===== src/rtl/estacao_reserva_add.sv =====
// rtl/estacao_reserva_add.sv - Adder reservation station for the Tomasulo core
//
// Holds one dispatched ADD/SUB, snoops the CDB for missing operands, runs a
// fixed-latency execute, then requests the CDB and broadcasts under TAG.
//
// Ports:
//   Clock, Resetn          clock; asynchronous active-low reset
//   Enable                 dispatch selects this station (sampled in IDLE only)
//   Opcode, Vj, Vk, Qj, Qk dispatched instruction; Q==0 means value present
//   CDB_Valid/Tag/Data     common data bus snoop
//   CDB_Grant              arbiter grants the bus to this station
//   Ready                  station free (IDLE)
//   CDB_Req                result pending, bus requested (BCAST)
//   Out_Tag, Out_Data      broadcast tag (constant TAG) and result register

module estacao_reserva_add #(
  parameter logic [2:0]  TAG       = 3'd1,
  parameter int          LATENCY   = 2,
  parameter logic [2:0]  OP_SUB    = 3'd1,
  parameter logic [15:0] SEM_VALOR = 16'hFFF0
) (
  input  logic        Clock,
  input  logic        Resetn,
  input  logic        Enable,
  input  logic [2:0]  Opcode,
  input  logic [15:0] Vj,
  input  logic [15:0] Vk,
  input  logic [2:0]  Qj,
  input  logic [2:0]  Qk,
  input  logic        CDB_Valid,
  input  logic [2:0]  CDB_Tag,
  input  logic [15:0] CDB_Data,
  input  logic        CDB_Grant,
  output logic        Ready,
  output logic        CDB_Req,
  output logic [2:0]  Out_Tag,
  output logic [15:0] Out_Data
);

  typedef enum logic [1:0] {IDLE, WAIT_OPS, EXEC, BCAST} state_t;

  localparam logic [3:0] CNT_LOAD = 4'(LATENCY - 1);

  state_t      state, state_nxt;
  logic [2:0]  op_r, qj_r, qk_r;
  logic [15:0] vj_r, vk_r, out_data_r;
  logic [3:0]  cnt;

  // Forwarding from the bus in the same cycle the instruction is captured.
  logic fwd_j, fwd_k;
  // Snooping for operands still outstanding while waiting.
  logic snoop_j, snoop_k;
  logic ops_ready;
  logic [15:0] result;

  assign fwd_j     = CDB_Valid && (Qj != 3'd0) && (CDB_Tag == Qj);
  assign fwd_k     = CDB_Valid && (Qk != 3'd0) && (CDB_Tag == Qk);
  assign snoop_j   = CDB_Valid && (qj_r != 3'd0) && (CDB_Tag == qj_r);
  assign snoop_k   = CDB_Valid && (qk_r != 3'd0) && (CDB_Tag == qk_r);
  // Uses the registered tags, so a value just taken off the CDB starts
  // executing one cycle later.
  assign ops_ready = (qj_r == 3'd0) && (qk_r == 3'd0);
  assign result    = (op_r == OP_SUB) ? (vj_r - vk_r) : (vj_r + vk_r);

  always_ff @(posedge Clock or negedge Resetn) begin
    if (!Resetn) state <= IDLE;
    else         state <= state_nxt;
  end

  always_comb begin
    state_nxt = state;
    case (state)
      IDLE:     if (Enable)          state_nxt = WAIT_OPS;
      WAIT_OPS: if (ops_ready)       state_nxt = EXEC;
      EXEC:     if (cnt == 4'd0)     state_nxt = BCAST;
      BCAST:    if (CDB_Grant)       state_nxt = IDLE;
      default:                       state_nxt = IDLE;
    endcase
  end

  always_ff @(posedge Clock or negedge Resetn) begin
    if (!Resetn) begin
      op_r       <= 3'd0;
      vj_r       <= SEM_VALOR;
      vk_r       <= SEM_VALOR;
      qj_r       <= 3'd0;
      qk_r       <= 3'd0;
      cnt        <= 4'd0;
      out_data_r <= SEM_VALOR;
    end else begin
      case (state)
        IDLE: begin
          if (Enable) begin
            op_r <= Opcode;
            vj_r <= fwd_j ? CDB_Data : Vj;
            qj_r <= fwd_j ? 3'd0 : Qj;
            vk_r <= fwd_k ? CDB_Data : Vk;
            qk_r <= fwd_k ? 3'd0 : Qk;
          end
        end
        WAIT_OPS: begin
          if (snoop_j) begin
            vj_r <= CDB_Data;
            qj_r <= 3'd0;
          end
          if (snoop_k) begin
            vk_r <= CDB_Data;
            qk_r <= 3'd0;
          end
          if (ops_ready) cnt <= CNT_LOAD;
        end
        EXEC: begin
          if (cnt == 4'd0) out_data_r <= result;
          else             cnt <= cnt - 4'd1;
        end
        default: ;
      endcase
    end
  end

  assign Ready    = (state == IDLE);
  assign CDB_Req  = (state == BCAST);
  assign Out_Tag  = TAG;
  assign Out_Data = out_data_r;

endmodule

===== config.mk =====
export PLATFORM = asap7
export DESIGN_NAME = estacao_reserva_add
export DESIGN_NICKNAME = d
export VERILOG_FILES = /design/src/rtl/estacao_reserva_add.sv
export SDC_FILE = /design/constraint.sdc
export NUM_CORES = 1
export LEC_CHECK = 0
export BUFFER_PORTS_ARGS = -buffer_cell BUFx4_ASAP7_75t_R
export CORE_UTILIZATION = 45
export CORNER = TC
export DETAILED_ROUTE_END_ITERATION = 6
export GPL_TIMING_DRIVEN = 1
export MAX_ROUTING_LAYER = M5
export PLACE_DENSITY = 0.78
export SKIP_CTS_REPAIR_TIMING = 1
export SLEW_MARGIN = 20
export SYNTH_ARGS = -nofsm -noshare
export SYNTH_HDL_FRONTEND = slang
export SYNTH_SLANG_ARGS = --single-unit

===== constraint.sdc =====
# times in ps, capacitances in fF
create_clock -name Clock -period 430 [get_ports Clock]
set_clock_uncertainty 15 [all_clocks]
set_input_delay 86 -clock Clock [delete_from_list [all_inputs] [get_ports Clock]]
set_output_delay 86 -clock Clock [all_outputs]
set_load 1 [all_outputs]

===== asap7_excerpts/config.mk =====
# Excerpt of asap7/config.mk
# The design's config.mk overrides what is set with ?=.
export DONT_USE_CELLS          = *x1p*_ASAP7* *xp*_ASAP7*
export DONT_USE_CELLS          += SDF* ICG*
export IO_PLACER_H             ?= M4
export IO_PLACER_V             ?= M5
export MIN_ROUTING_LAYER       ?= M2
export MIN_CLK_ROUTING_LAYER   ?= M4
export MAX_ROUTING_LAYER       ?= M7

===== asap7_excerpts/tech.lef =====
# Excerpt of asap7/lef/asap7_tech_1x_201209.lef
LAYER M1
  TYPE ROUTING ;
  DIRECTION VERTICAL ;
  PITCH 0.036 ;
  WIDTH 0.018 ;
END M1
LAYER M2
  TYPE ROUTING ;
  DIRECTION HORIZONTAL ;
  WIDTH 0.018 ;
  PITCH 0.045 0.036 ;
END M2
LAYER M3
  TYPE ROUTING ;
  DIRECTION VERTICAL ;
  PITCH 0.036 ;
  WIDTH 0.018 ;
END M3
LAYER M4
  TYPE ROUTING ;
  DIRECTION HORIZONTAL ;
  PITCH 0.048 ;
  WIDTH 0.024 ;
END M4
LAYER M5
  TYPE ROUTING ;
  DIRECTION VERTICAL ;
  PITCH 0.048 ;
  WIDTH 0.024 ;
END M5
LAYER M6
  TYPE ROUTING ;
  DIRECTION HORIZONTAL ;
  PITCH 0.064 ;
  WIDTH 0.032 ;
END M6
LAYER M7
  TYPE ROUTING ;
  DIRECTION VERTICAL ;
  PITCH 0.064 ;
  WIDTH 0.032 ;
  TYPE ROUTING ;
  DIRECTION VERTICAL ;
END M7
# Excerpt of asap7/lef/asap7sc7p5t_28_R_1x_220121a.lef
SITE asap7sc7p5t
  CLASS CORE ;
  SIZE 0.054 BY 0.270 ;
END asap7sc7p5t

===== asap7_excerpts/setRC.tcl =====
# Excerpt of asap7/setRC.tcl
# Resistance in kohm and capacitance in fF, per um of wire. Final timing uses extracted values instead.
set_layer_rc -layer M2 -resistance 4.62311E-02 -capacitance 1.84542E-01
set_layer_rc -layer M3 -resistance 3.63251E-02 -capacitance 1.53955E-01
set_layer_rc -layer M4 -resistance 2.03083E-02 -capacitance 1.89434E-01
set_layer_rc -layer M5 -resistance 1.93005E-02 -capacitance 1.71593E-01
set_layer_rc -layer M6 -resistance 1.18619E-02 -capacitance 1.76146E-01
set_layer_rc -layer M7 -resistance 1.25311E-02 -capacitance 1.47030E-01
set_wire_rc -signal -resistance 3.23151E-02 -capacitance 1.73323E-01
set_wire_rc -clock -resistance 5.13971E-02 -capacitance 1.44549E-01

===== asap7_excerpts/cells.lib =====
/* Excerpt of the cell library that the flow read, with its values unchanged. Cells: for some kinds
   of gate, the type with the most instances after synthesis of the first run. It also covers part
   of the worst setup path after synthesis of the first run. Some of that path's arcs have their
   delay table, in full. All files have the units and conditions of the first. Other cells,
   attributes and tables are omitted. */
/* asap7/lib/NLDM/asap7sc7p5t_AO_RVT_TT_nldm_211120.lib.gz */
library (asap7sc7p5t_AO_RVT_TT_nldm_211120) {
  delay_model : table_lookup;
  capacitive_load_unit (1,ff);
  leakage_power_unit : "1pW";
  time_unit : "1ps";
  voltage_unit : "1V";
  input_threshold_pct_fall : 50;
  input_threshold_pct_rise : 50;
  nom_temperature : 25;
  nom_voltage : 0.7;
  output_threshold_pct_fall : 50;
  output_threshold_pct_rise : 50;
  slew_lower_threshold_pct_fall : 10;
  slew_lower_threshold_pct_rise : 10;
  slew_upper_threshold_pct_fall : 90;
  slew_upper_threshold_pct_rise : 90;
  operating_conditions (PVT_0P7V_25C) {
    process : 1;
    temperature : 25;
    voltage : 0.7;
  }
  lu_table_template (delay_template_7x7_x1) {
    variable_1 : input_net_transition;
    variable_2 : total_output_net_capacitance;
  }
  cell (AO21x1_ASAP7_75t_R) {
    area : 0.08748;
    leakage_power () {
      value : 121.333;
    }
    pin (Y) {
      direction : output;
      function : "(A1 * A2) + (B)";
      max_capacitance : 46.08;
      timing () {
        related_pin : "A2";
        timing_sense : positive_unate;
        timing_type : combinational;
        cell_fall (delay_template_7x7_x1) {
          index_1 ("5, 10, 20, 40, 80, 160, 320");
          index_2 ("0.72, 1.44, 2.88, 5.76, 11.52, 23.04, 46.08");
          values ( \
            "18.8993, 21.9158, 27.1458, 36.7926, 55.5609, 92.9036, 167.492", \
            "20.3209, 23.341, 28.467, 38.1198, 56.8965, 94.2451, 168.837", \
            "23.3386, 26.3504, 31.5679, 41.2373, 60.0472, 97.4092, 171.982", \
            "28.2761, 31.4172, 36.8163, 46.514, 65.2414, 102.576, 177.176", \
            "35.1346, 38.3814, 43.853, 53.7463, 72.7057, 110.02, 184.604", \
            "44.605, 48.0888, 53.7249, 63.6852, 82.6602, 120.276, 195.039", \
            "57.8188, 61.7924, 67.9445, 78.1838, 97.1148, 134.594, 209.28" \
          );
        }
      }
    }
    pin (A1) {
      direction : input;
      capacitance : 0.556025;
    }
    pin (A2) {
      direction : input;
      capacitance : 0.57002;
    }
    pin (B) {
      direction : input;
      capacitance : 0.570737;
    }
  }
}
/* asap7/lib/NLDM/asap7sc7p5t_INVBUF_RVT_TT_nldm_220122.lib.gz */
library (asap7sc7p5t_INVBUF_RVT_TT_nldm_211120) {
  lu_table_template (delay_template_7x7_x1) {
    variable_1 : input_net_transition;
    variable_2 : total_output_net_capacitance;
  }
  cell (INVx1_ASAP7_75t_R) {
    area : 0.04374;
    pin (Y) {
      direction : output;
      function : "!A";
      max_capacitance : 46.08;
      timing () {
        related_pin : "A";
        timing_sense : negative_unate;
        timing_type : combinational;
        cell_fall (delay_template_7x7_x1) {
          index_1 ("5, 10, 20, 40, 80, 160, 320");
          index_2 ("0.72, 1.44, 2.88, 5.76, 11.52, 23.04, 46.08");
          values ( \
            "6.00518, 8.39622, 13.0781, 22.4237, 41.1426, 78.379, 153.031", \
            "7.71302, 10.1596, 14.8368, 24.1492, 42.761, 80.0613, 154.617", \
            "10.1061, 13.3743, 18.4017, 27.697, 46.399, 83.5346, 158.105", \
            "13.269, 17.8226, 24.5832, 35.049, 53.655, 90.7296, 165.181", \
            "17.3575, 23.7179, 33.1966, 47.1425, 68.0362, 105.158, 179.514", \
            "22.5185, 31.2389, 44.3655, 63.7283, 92.1292, 134.491, 208.906", \
            "28.6074, 40.4989, 58.5851, 85.3283, 124.678, 182.428, 267.697" \
          );
        }
      }
    }
    pin (A) {
      direction : input;
      capacitance : 0.619928;
    }
  }
}
/* asap7/lib/NLDM/asap7sc7p5t_SEQ_RVT_TT_nldm_220123.lib */
library (asap7sc7p5t_SEQ_RVT_TT_nldm_220123) {
  cell (DFFASRHQNx1_ASAP7_75t_R) {
    area : 0.37908;
    leakage_power () {
      value : 288.555;
    }
    pin (QN) {
      direction : output;
      function : "IQN";
      max_capacitance : 46.08;
    }
    pin (CLK) {
      direction : input;
      capacitance : 0.462899;
    }
    pin (D) {
      direction : input;
      capacitance : 0.561679;
    }
    pin (RESETN) {
      direction : input;
      capacitance : 0.73979;
    }
    pin (SETN) {
      direction : input;
      capacitance : 1.07945;
    }
    ff (IQN,IQNN) {
      clear : "!SETN";
      clocked_on : "CLK";
      next_state : "!D";
      preset : "!RESETN";
    }
  }
}
/* asap7/lib/NLDM/asap7sc7p5t_SIMPLE_RVT_TT_nldm_211120.lib.gz */
library (asap7sc7p5t_SIMPLE_RVT_TT_nldm_211120) {
  lu_table_template (delay_template_7x7_x1) {
    variable_1 : input_net_transition;
    variable_2 : total_output_net_capacitance;
  }
  cell (AND2x2_ASAP7_75t_R) {
    area : 0.08748;
    leakage_power () {
      value : 149.786;
    }
    pin (Y) {
      direction : output;
      function : "(A * B)";
      max_capacitance : 92.16;
      timing () {
        related_pin : "A";
        timing_sense : positive_unate;
        timing_type : combinational;
        cell_fall (delay_template_7x7_x1) {
          index_1 ("5, 10, 20, 40, 80, 160, 320");
          index_2 ("1.44, 2.88, 5.76, 11.52, 23.04, 46.08, 92.16");
          values ( \
            "19.9919, 23.1239, 28.4419, 38.1415, 57.0317, 94.551, 169.473", \
            "21.725, 24.9537, 30.1952, 40.002, 58.8645, 96.4032, 171.287", \
            "25.4196, 28.5315, 33.8085, 43.554, 62.4467, 99.9708, 174.893", \
            "32.0602, 35.2617, 40.5906, 50.3558, 69.2527, 106.786, 181.715", \
            "42.0096, 45.4473, 51.0381, 60.9304, 79.8153, 117.313, 192.227", \
            "56.0245, 59.8294, 65.762, 75.786, 94.7709, 132.358, 207.182", \
            "75.3548, 79.7091, 86.2756, 96.7841, 115.751, 153.2, 228.1" \
          );
        }
      }
    }
    pin (A) {
      direction : input;
      capacitance : 0.483326;
    }
    pin (B) {
      direction : input;
      capacitance : 0.526322;
    }
  }
}

# Use of the excerpt's cells after synthesis of the first run
# cell n area_um2
set synth_cell_usage {}
lappend synth_cell_usage {AO21x1 102 8.923}
lappend synth_cell_usage {DFFASRHQNx1 63 23.882}
lappend synth_cell_usage {AND2x2 56 4.899}
lappend synth_cell_usage {INVx1 45 1.968}
lappend synth_cell_usage {{other types (41)} 332 36.581}
lappend synth_cell_usage {{all cells} 598 76.253}

# Cell delays on the worst setup path before layout of the first run
# OpenSTA, ideal clock, no wires.
dict set report synth_path_start {
  path_type {reg2reg}
  launch_clock_arrival_ps 0.0
}
# cell pins edge_in_out in_slew_ps output_load_fF cell_delay_ps out_arrival_ps
set synth_path_arcs {}
lappend synth_path_arcs {DFFASRHQNx1 {CLK -> QN} {rise -> fall} 0.0 2.84 65.2 65.2}
lappend synth_path_arcs {AND2x2 {A -> Y} {fall -> fall} 37.9 4.17 36.9 102.2}
lappend synth_path_arcs {BUFx2 {A -> Y} {fall -> fall} 19.3 5.35 31.0 133.2}
lappend synth_path_arcs {AO21x1 {A2 -> Y} {fall -> fall} 22.4 2.11 29.4 162.6}
lappend synth_path_arcs {AND2x2 {B -> Y} {fall -> fall} 18.8 1.49 24.1 186.7}
lappend synth_path_arcs {FAx1 {CI -> CON} {fall -> rise} 10.2 1.56 26.9 213.6}
lappend synth_path_arcs {INVx1 {A -> Y} {rise -> fall} 50.8 1.16 17.5 231.0}
lappend synth_path_arcs {AND3x1 {A -> Y} {fall -> fall} 19.4 0.91 19.5 250.5}
lappend synth_path_arcs {OA221x2 {A2 -> Y} {fall -> fall} 9.9 1.39 37.6 288.1}
lappend synth_path_arcs {OA31x2 {A2 -> Y} {fall -> fall} 13.7 2.83 29.5 317.6}
lappend synth_path_arcs {OR3x1 {A -> Y} {fall -> fall} 18.1 2.05 35.2 352.8}
lappend synth_path_arcs {NAND2x1 {A -> Y} {fall -> rise} 20.8 1.99 21.3 374.0}
lappend synth_path_arcs {AND5x1 {B -> Y} {rise -> rise} 26.0 0.81 41.7 415.7}
lappend synth_path_arcs {AO211x2 {B -> Y} {rise -> rise} 17.5 0.56 24.9 440.5}
dict set report synth_path_end {
  arrival_ps 440.5
  required_time_ps 396.1
  setup_slack_ps -44.5
}

==> flow_summary.toml, run 1 <==
[outcome]
status = "finished, violations left"
violations = "setup timing"

[finish]
finalNetCount = 832
fin_util_pct = 56.8
finalNonFillerCells = 865
drive_above_1_share_pct = 40.6
finalInstanceArea_um2 = 93.5
area.growth.synth_to_final_pct = 22.6
diodes = 0

[worst_setup_path]
crit_path_start_kind = "flip-flop"
worstPathMaxFanout = 6
end_kind = "flip-flop"
crit_arrival_ps = 482
crit_required_ps = 473
critPathKind = "flip-flop to flip-flop"

[placement]
dp_hpwl_um = 1250
placed_cells = 843
io_buffer_count = 82
place_area_um2 = 91.0
place_congestion = 0.629

[hold_path]
hp-class = "input port to flip-flop"

[clock_network]
cts_sinks = 63
clk_latency_ps = 64
cts-root-buf = "BUFx4"
cts_buffers = 9
tritoncts = "done"
cts-htree-levels = 3
cts.clk_slew.worst_paths_ps = 23
clockBufferDepth = 2

[routing]
wl_per_cell_um = 1.78
wl_m4_um = 127
drc = 0
num_vias = 5784
drt_wl_total_um = 1540
drt_iter0_markers = 158
route.m3.wl_um = 765
drt-m2-wl_um = 590
viasPerCell = 6.69
drt_first_pass_iters = 4
antenna_left = 0

[run]
drv_cap = 0

[power_and_ir_drop]
power_mw = 1.87
swShare_pct = 41.5
p_switching_uw = 776
powerDensity_nw_per_um2 = 20000
internal-power_mw = 1.09
ir_drop_uv = 5240
pwr-share-comb_pct = 72.9
clock_power_share_pct = 6.6
p_leak_nw = 68.7
p_seq_share_pct = 20.5

[timing]
hold_ws_ps = 33.7
timing.final.max_slew_violations = 0
finalSetupViolCount = 3
fmax_ghz = 2.28
hold_viol = 0
rsz0062_at_grt = "true"
period_needed_ps = 439
max_slew_margin_pct = 42.1
min_period_over_period_pct = 102
timing.final.ws_setup_ps = -9.04
tightest_slew_ps = 185

[yosys]
netlist_area_um2 = 76.3
seq_area_frac_synth_pct = 31.3
syn_avg_cell_area_um2 = 0.128
ys_warn_count = 1
netlist.area_leader.share_pct = 31.3
synth_top_cell_by_area = "DFFASRHQNx1"
syn_inst = 598
ys_async_sr_fraction_pct = 100
synth_commonest_cells = "AO21x1, DFFASRHQNx1, AND2x2, NOR2x1, INVx1"
yosys.cell_count.top_type = "AO21x1"
ys_ff_latch = 63
synth_ff_type = "DFFASRHQNx1"
yosysUniqueCellTypes = 45
synth_area_leaders = "DFFASRHQNx1, AO21x1, AND2x2, NOR2x1, XNOR2x2"

[grt]
grt_pass1_wl_um = 2510
overflow = 0
grt_max_degree = 64
grt_usage_pct = 10.9
grt_pass1_vias = 5458

[die]
start_util_pct = 46.4
die_h_um = 15.0
rows = 47
boundaryPins = 86
core_area_um2 = 164
die_w_um = 15.0
design.die.area_um2 = 226
## power by group through the flow
stage	Sequential, mW	Combinational [mW]	Clock, mW
floorplan	0.357	1.12	0
global placement	0.384	1.31	0
detailed placement	0.387	1.33	0
CTS	0.382	1.34	0.125
global route	0.389	1.42	0.131
finish	0.383	1.36	0.124
## cell type report
type	count	area, um^2
timing repair buffer	131	12.9
fill	854	71.0
tap	94	2.74
multi-input combinational	449	47.3
clock buffer	10	1.12
inverter	46	2.04
tie	66	2.89
sequential	63	23.9
clock inverter	6	0.525
## critical path, stage by stage (launching register included)
cell and delay (ps):
DFFASRHQNx1 72, BUFx3 28, AND3x1 43, AO22x1 31, XOR2x2 31, XNOR2x1 30
OR4x1 45, OR4x1 40, AND3x2 27, OA211x2 33, OA211x2 37
## layout by cell type, fill, tap and decap left out, types with 3 or more instances in the layout
master,netlist,final
XNOR2x2,23,23
OR4x1,6,6
AND2x2,56,54
XNOR2x1,3,3
MAJx2,4,4
OA31x2,5,5
OA211x2,12,12
AO221x1,5,5
AND4x1,10,9
AO32x1,4,4
OR2x2,21,21
AND4x2,2,3
NAND2x1,22,22
OR3x1,21,21
BUFx3,3,44
INVx1,45,45
AND3x1,24,24
XOR2x2,12,12
AO21x1,102,102
OAI21x1,10,10
BUFx4,1,91
NOR2x1,54,54
OA21x2,19,19
AOI21x1,6,6
TIEHIx1,1,64
AND5x1,3,3
INVx3,1,4
NAND3x1,7,6
DFFASRHQNx1,63,63
BUFx6f,3,5
## through the flow
step	TNS (ps)	setup slack (ps)
2_1_floorplan	-65.3	-32.4
3_3_place_gp	-0.366	-0.366
3_5_place_dp	-18.7	-6.55
4_1_cts	-43.2	-11.1
5_1_grt	-61.1	-17.1
6_report	-20.6	-9.04
## flip-flops by register name, indices dropped and copies added, names as in the netlist
signal / count
Out_Data: 16
cnt: 4
op_r: 3
qj_r: 3
qk_r: 3
state: 2
vj_r: 16
vk_r: 16
## final timing paths
kind | from | slack, ps | to | cells after the start
setup reg to reg | vk_r[0]$_DFFE_PN0P_ | -9 | Out_Data[15]$_DFFE_PN1P_ | 10
hold / removal | Opcode[0] | 34 | op_r[0]$_DFFE_PN0P_ | 2
min in group asynchronous | Resetn | 34 | vk_r[3]$_DFFE_PN0P_ | 1
hold reg to reg | cnt[3]$_DFFE_PN0P_ | 43 | cnt[3]$_DFFE_PN0P_ | 1
max in group asynchronous | Resetn | 271 | Out_Data[11]$_DFFE_PN1P_ | 1
setup / recovery | vk_r[0]$_DFFE_PN0P_ | -9 | Out_Data[15]$_DFFE_PN1P_ | 10
## cell families after synthesis
family	after synthesis	share of synthesized area (%)
buffers and inverters	84	6.86
AO/OA/AOI/OAI	177	25.0
XOR/XNOR	38	8.05
adder cells (fa/ha/maj)	5	0.956
other	2	0.115
AND/OR/NAND/NOR	229	27.6
flip-flops	63	31.3
## routing by layer
layer | share of wire, % | global-route usage [%] | up-vias
M2 | 38 | 19.0 | 3089
M5 | 3.6 | 2.82 | 0
M7 | 0 | - | -
M4 | 8.3 | 2.05 | 57
M1 | - | - | 2308
M6 | 0 | - | 0
M3 | 50 | 17.1 | 330
Note: power is estimated with default switching activity, not from simulation.
==> run 2: changes to the inputs <==
--- a/config.mk
+++ b/config.mk
@@ -6,12 +6,12 @@
 export NUM_CORES = 1
 export LEC_CHECK = 0
 export BUFFER_PORTS_ARGS = -buffer_cell BUFx4_ASAP7_75t_R
-export CORE_UTILIZATION = 45
+export CORE_UTILIZATION = 40
 export CORNER = TC
 export DETAILED_ROUTE_END_ITERATION = 6
 export GPL_TIMING_DRIVEN = 1
 export MAX_ROUTING_LAYER = M5
-export PLACE_DENSITY = 0.78
+export PLACE_DENSITY = 0.72
 export SKIP_CTS_REPAIR_TIMING = 1
 export SLEW_MARGIN = 20
 export SYNTH_ARGS = -nofsm -noshare
--- a/constraint.sdc
+++ b/constraint.sdc
@@ -3,4 +3,4 @@
 set_clock_uncertainty 15 [all_clocks]
 set_input_delay 86 -clock Clock [delete_from_list [all_inputs] [get_ports Clock]]
 set_output_delay 86 -clock Clock [all_outputs]
-set_load 1 [all_outputs]
+set_load 2 [all_outputs]
==> flow_summary.toml, run 2 (synthesis results as in run 1) <==
[routing]
viasPerCell = 6.64
drt_iter0_markers = 164
drt-m2-wl_um = 599
drt_wl_total_um = 1560
drt_first_pass_iters = 4
antenna_left = 0
num_vias = 5761
wl_m4_um = 140
route.m3.wl_um = 760
drc = 0
wl_per_cell_um = 1.80

[run]
drv_cap = 0

[grt]
grt_use_m2_pct = 17.6
busiest_layer = "M2"
grt_pass1_wl_um = 2580
grt_util_m4_pct = 2.62
overflow = 0
grt_max_degree = 64
gr-usage-m3_pct = 15.8
grt_pass1_vias = 5591
grt_usage_pct = 10.2

[worst_setup_path]
crit_required_ps = 460
reg2reg_to = "Out_Data[14]$_DFFE_PN1P_"
r2r_cells = 13
end_kind = "flip-flop"
rr_startpoint = "vk_r[0]$_DFFE_PN0P_"
crit_end = "Out_Data[14]$_DFFE_PN1P_"
rrSetupSlack_ps = -4
worstPathMaxFanout = 3
startpoint = "vk_r[0]$_DFFE_PN0P_"
crit_arrival_ps = 464
critPathKind = "flip-flop to flip-flop"
crit_path_start_kind = "flip-flop"

[power_and_ir_drop]
powerDensity_nw_per_um2 = 20100
power_mw = 1.88
p_leak_nw = 68.6
ir_drop_uv = 4930

[timing]
setup_tns_ps = -5.02
min_period_over_period_pct = 101
finalSetupViolCount = 3
timing.final.ws_setup_ps = -3.51
hold_ws_ps = 32.8
hold_viol = 0
period_needed_ps = 434
tightest_slew_ps = 193
rsz0062_at_grt = "true"
fmax_ghz = 2.31
timing.final.max_slew_violations = 0
max_slew_margin_pct = 39.7

[clock_network]
clk_latency_ps = 63
cts.clk_slew.worst_paths_ps = 22
cts_sinks = 63
tritoncts = "done"
cts-root-buf = "BUFx4"
cts_buffers = 9
clockBufferDepth = 2
cts-htree-levels = 3

[finish]
finalNetCount = 828
drive_above_1_share_pct = 40.0
area.growth.synth_to_final_pct = 22.5
finalNonFillerCells = 867
fin_util_pct = 50.3
mostFrequentLayoutCells = "AO21x1, BUFx4, TIEHIx1"
diodes = 0
finalInstanceArea_um2 = 93.4
layout_commonest_cell = "AO21x1"

[placement]
place_congestion = 0.609
io_buffer_count = 82
dp_slack_ps = 0.112
placed_cells = 847
place_area_um2 = 91.1
dp_hpwl_um = 1270

[die]
rows = 50
die_h_um = 15.8
core_area_um2 = 186
boundaryPins = 86
die_w_um = 15.8
design.die.area_um2 = 250
start_util_pct = 41.0

[outcome]
status = "finished, violations left"
violations = "setup timing"

[hold_path]
hp-class = "input port to flip-flop"
## run 2: changes by cell type in the layout (fill, tap and decap cells not counted), sizes merged
| cell | before | now |
|---|---|---|
| INV | 52 | 50 |
| BUF | 141 | 139 |
## run 2: power breakdown
group / total, mW / internal, mW / switching, mW
Combinational: 1.37 / 0.753 / 0.615
Clock: 0.130 / 0.0648 / 0.0653
Sequential: 0.382 / 0.283 / 0.0988
## run 2: per-layer routing
layer | vias to the layer above | part of all wire [%]
M1 | 2303 | -
M2 | 3057 | 38
M3 | 341 | 49
M4 | 60 | 9.0
M5 | 0 | 3.6
M6 | 0 | 0
M7 | - | 0
## run 2: layout make-up
type / instances / area (um^2)
Multi-Input combinational cell: 449 / 47.2
Tap cell: 100 / 2.92
Tie cell: 66 / 2.89
Clock buffer: 12 / 1.44
Fill cell: 948 / 92.5
Timing Repair Buffer: 127 / 12.8
Clock inverter: 4 / 0.335
Inverter: 46 / 2.04
Sequential cell: 63 / 23.9
## run 2: worst min path at each step
| stage | start | endpoint | slack [ps] | cells after the start |
|---|---|---|---|---|
| CTS | Opcode[0] | op_r[0]$_DFFE_PN0P_ | 32 | 2 |
| floorplan | cnt[3]$_DFFE_PN0P_ | cnt[3]$_DFFE_PN0P_ | 41 | 1 |
| global placement | cnt[3]$_DFFE_PN0P_ | cnt[3]$_DFFE_PN0P_ | 43 | 1 |
| global route | Opcode[0] | op_r[0]$_DFFE_PN0P_ | 29 | 2 |
| detailed placement | cnt[3]$_DFFE_PN0P_ | cnt[3]$_DFFE_PN0P_ | 43 | 1 |
| finish | Opcode[0] | op_r[0]$_DFFE_PN0P_ | 33 | 2 |
## run 2: critical path: stages (launching register included)
cell	delay [ps]
DFFASRHQNx1	66
BUFx3	25
NAND2x1	9
OA31x2	29
AND2x4	20
FAx1	24
INVx1	19
AND3x1	20
OA221x2	39
OA31x2	27
OR3x1	33
NAND2x1	20
AND5x1	43
AO211x2	24
==> run 3: changes to the inputs <==
--- a/config.mk
+++ b/config.mk
@@ -6,12 +6,14 @@
 export NUM_CORES = 1
 export LEC_CHECK = 0
 export BUFFER_PORTS_ARGS = -buffer_cell BUFx4_ASAP7_75t_R
-export CORE_UTILIZATION = 40
+export CAP_MARGIN = 25
+export CORE_ASPECT_RATIO = 1.1
+export CORE_UTILIZATION = 53
 export CORNER = TC
 export DETAILED_ROUTE_END_ITERATION = 6
 export GPL_TIMING_DRIVEN = 1
 export MAX_ROUTING_LAYER = M5
-export PLACE_DENSITY = 0.72
+export PLACE_DENSITY = 0.88
 export SKIP_CTS_REPAIR_TIMING = 1
 export SLEW_MARGIN = 20
 export SYNTH_ARGS = -nofsm -noshare
==> flow_summary.toml, run 3 (synthesis results as in run 1) <==
[outcome]
status = "finished, violations left"
violations = "setup timing"

[placement]
placed_cells = 838
place_congestion = 0.622
place_area_um2 = 90.7
dp_hpwl_um = 1230
io_buffer_count = 82

[finish]
drive_above_1_share_pct = 40.7
finalNetCount = 833
mostFrequentLayoutCells = "AO21x1, BUFx4, TIEHIx1"
diodes = 0
finalInstanceArea_um2 = 93.8
layout_commonest_cell = "AO21x1"
fin_util_pct = 66.3
area.growth.synth_to_final_pct = 23.0
finalNonFillerCells = 864

[worst_setup_path]
r2r_cells = 12
critPathKind = "flip-flop to flip-flop"
crit_required_ps = 461
rr_startpoint = "op_r[1]$_DFFE_PN0P_"
rrSetupSlack_ps = -11
crit_path_start_kind = "flip-flop"
worstPathMaxFanout = 4
end_kind = "flip-flop"
reg2reg_to = "Out_Data[14]$_DFFE_PN1P_"
crit_arrival_ps = 472

[timing]
timing.final.max_slew_violations = 0
rsz0062_at_grt = "true"
hold_ws_ps = 29.6
fmax_ghz = 2.27
timing.final.ws_setup_ps = -11.0
tightest_slew_ps = 214
min_period_over_period_pct = 103
max_slew_margin_pct = 33.3
hold_viol = 0
finalSetupViolCount = 3
period_needed_ps = 441

[clock_network]
cts_buffers = 9
cts.clk_slew.worst_paths_ps = 22
tritoncts = "done"
cts-root-buf = "BUFx4"
cts-htree-levels = 3
clockBufferDepth = 2
cts_sinks = 63
clk_latency_ps = 63

[routing]
viasPerCell = 6.88
antenna_left = 0
num_vias = 5946
drt_first_pass_iters = 4
wl_m4_um = 154
drt-m2-wl_um = 531
route.m3.wl_um = 809
wl_per_cell_um = 1.79
drc = 0
drt_iter0_markers = 121
drt_wl_total_um = 1550
top_layer = "M5"

[power_and_ir_drop]
ir_drop_uv = 5520
powerDensity_nw_per_um2 = 20400
p_leak_nw = 69.4

[grt]
grt_pass1_wl_um = 2560
grt_max_degree = 64
grt_pass1_vias = 5779
overflow = 0
grt_usage_pct = 12.8

[die]
boundaryPins = 86
start_util_pct = 53.9
core_area_um2 = 142
die_h_um = 14.6
rows = 46
design.die.area_um2 = 196
die_w_um = 13.4

[hold_path]
hp-class = "input port to asynchronous set/reset pin"

[run]
drv_cap = 0
-- run 3: cell count changes in the layout (fill, tap and decap cells not counted), sizes merged --
cell	previous run	this run
INV	50	49
BUF	139	145
-- run 3: through the flow --
step                      worst slack, ps  TNS [ps]  total power [mW]
after floorplan                     -32.4     -65.3              1.49
after global placement            -0.0880   -0.0880              1.69
after detailed placement            -5.86     -6.53              1.72
after CTS                           -13.9     -23.3              1.86
after global routing                -18.8     -58.4              1.98
final                               -11.0     -24.9              1.91
-- run 3: critical path, cell delays in order (launching register included) --
cell and delay, ps:
DFFASRHQNx1 77, AND2x4 31, AO21x1 26, AND2x4 23
FAx1 24, INVx1 19, AND3x1 21, OA221x2 39
OA31x2 27, OR3x1 33, NAND2x1 22, AND5x1 41
AO211x2 24
-- run 3: layout make-up --
cell class | count | area (um^2)
Clock buffer | 13 | 1.57
Sequential cell | 63 | 23.9
Timing Repair Buffer | 132 | 13.1
Clock inverter | 3 | 0.277
Tap cell | 92 | 2.68
Tie cell | 66 | 2.89
Inverter | 46 | 2.04
Multi-Input combinational cell | 449 | 47.4
Fill cell | 697 | 47.7
-- run 3: worst max path at each step --
stage | startpoint | end | slack [ps]
after global placement | vk_r[0]$_DFFE_PN0P_ | Out_Data[14]$_DFFE_PN1P_ | -0.09
after global routing | op_r[1]$_DFFE_PN0P_ | Out_Data[14]$_DFFE_PN1P_ | -19
final | op_r[1]$_DFFE_PN0P_ | Out_Data[14]$_DFFE_PN1P_ | -11
after detailed placement | vk_r[0]$_DFFE_PN0P_ | Out_Data[14]$_DFFE_PN1P_ | -6
after floorplan | op_r[2]$_DFFE_PN0P_ | Out_Data[14]$_DFFE_PN1P_ | -32
after CTS | vk_r[0]$_DFFE_PN0P_ | Out_Data[14]$_DFFE_PN1P_ | -14
-- run 3: metal layers --
layer | global-route usage [%] | up-vias
M1 | - | 2313
M2 | 21.0 | 3191
M3 | 21.4 | 384
M4 | 2.39 | 58
M5 | 2.79 | 0
M6 | - | 0
M7 | - | -
-- run 3: where the power goes --
part	internal [mW]	switching (mW)	total [mW]
Clock	0.0704	0.0660	0.136
Sequential	0.283	0.0999	0.383
Combinational	0.768	0.626	1.39
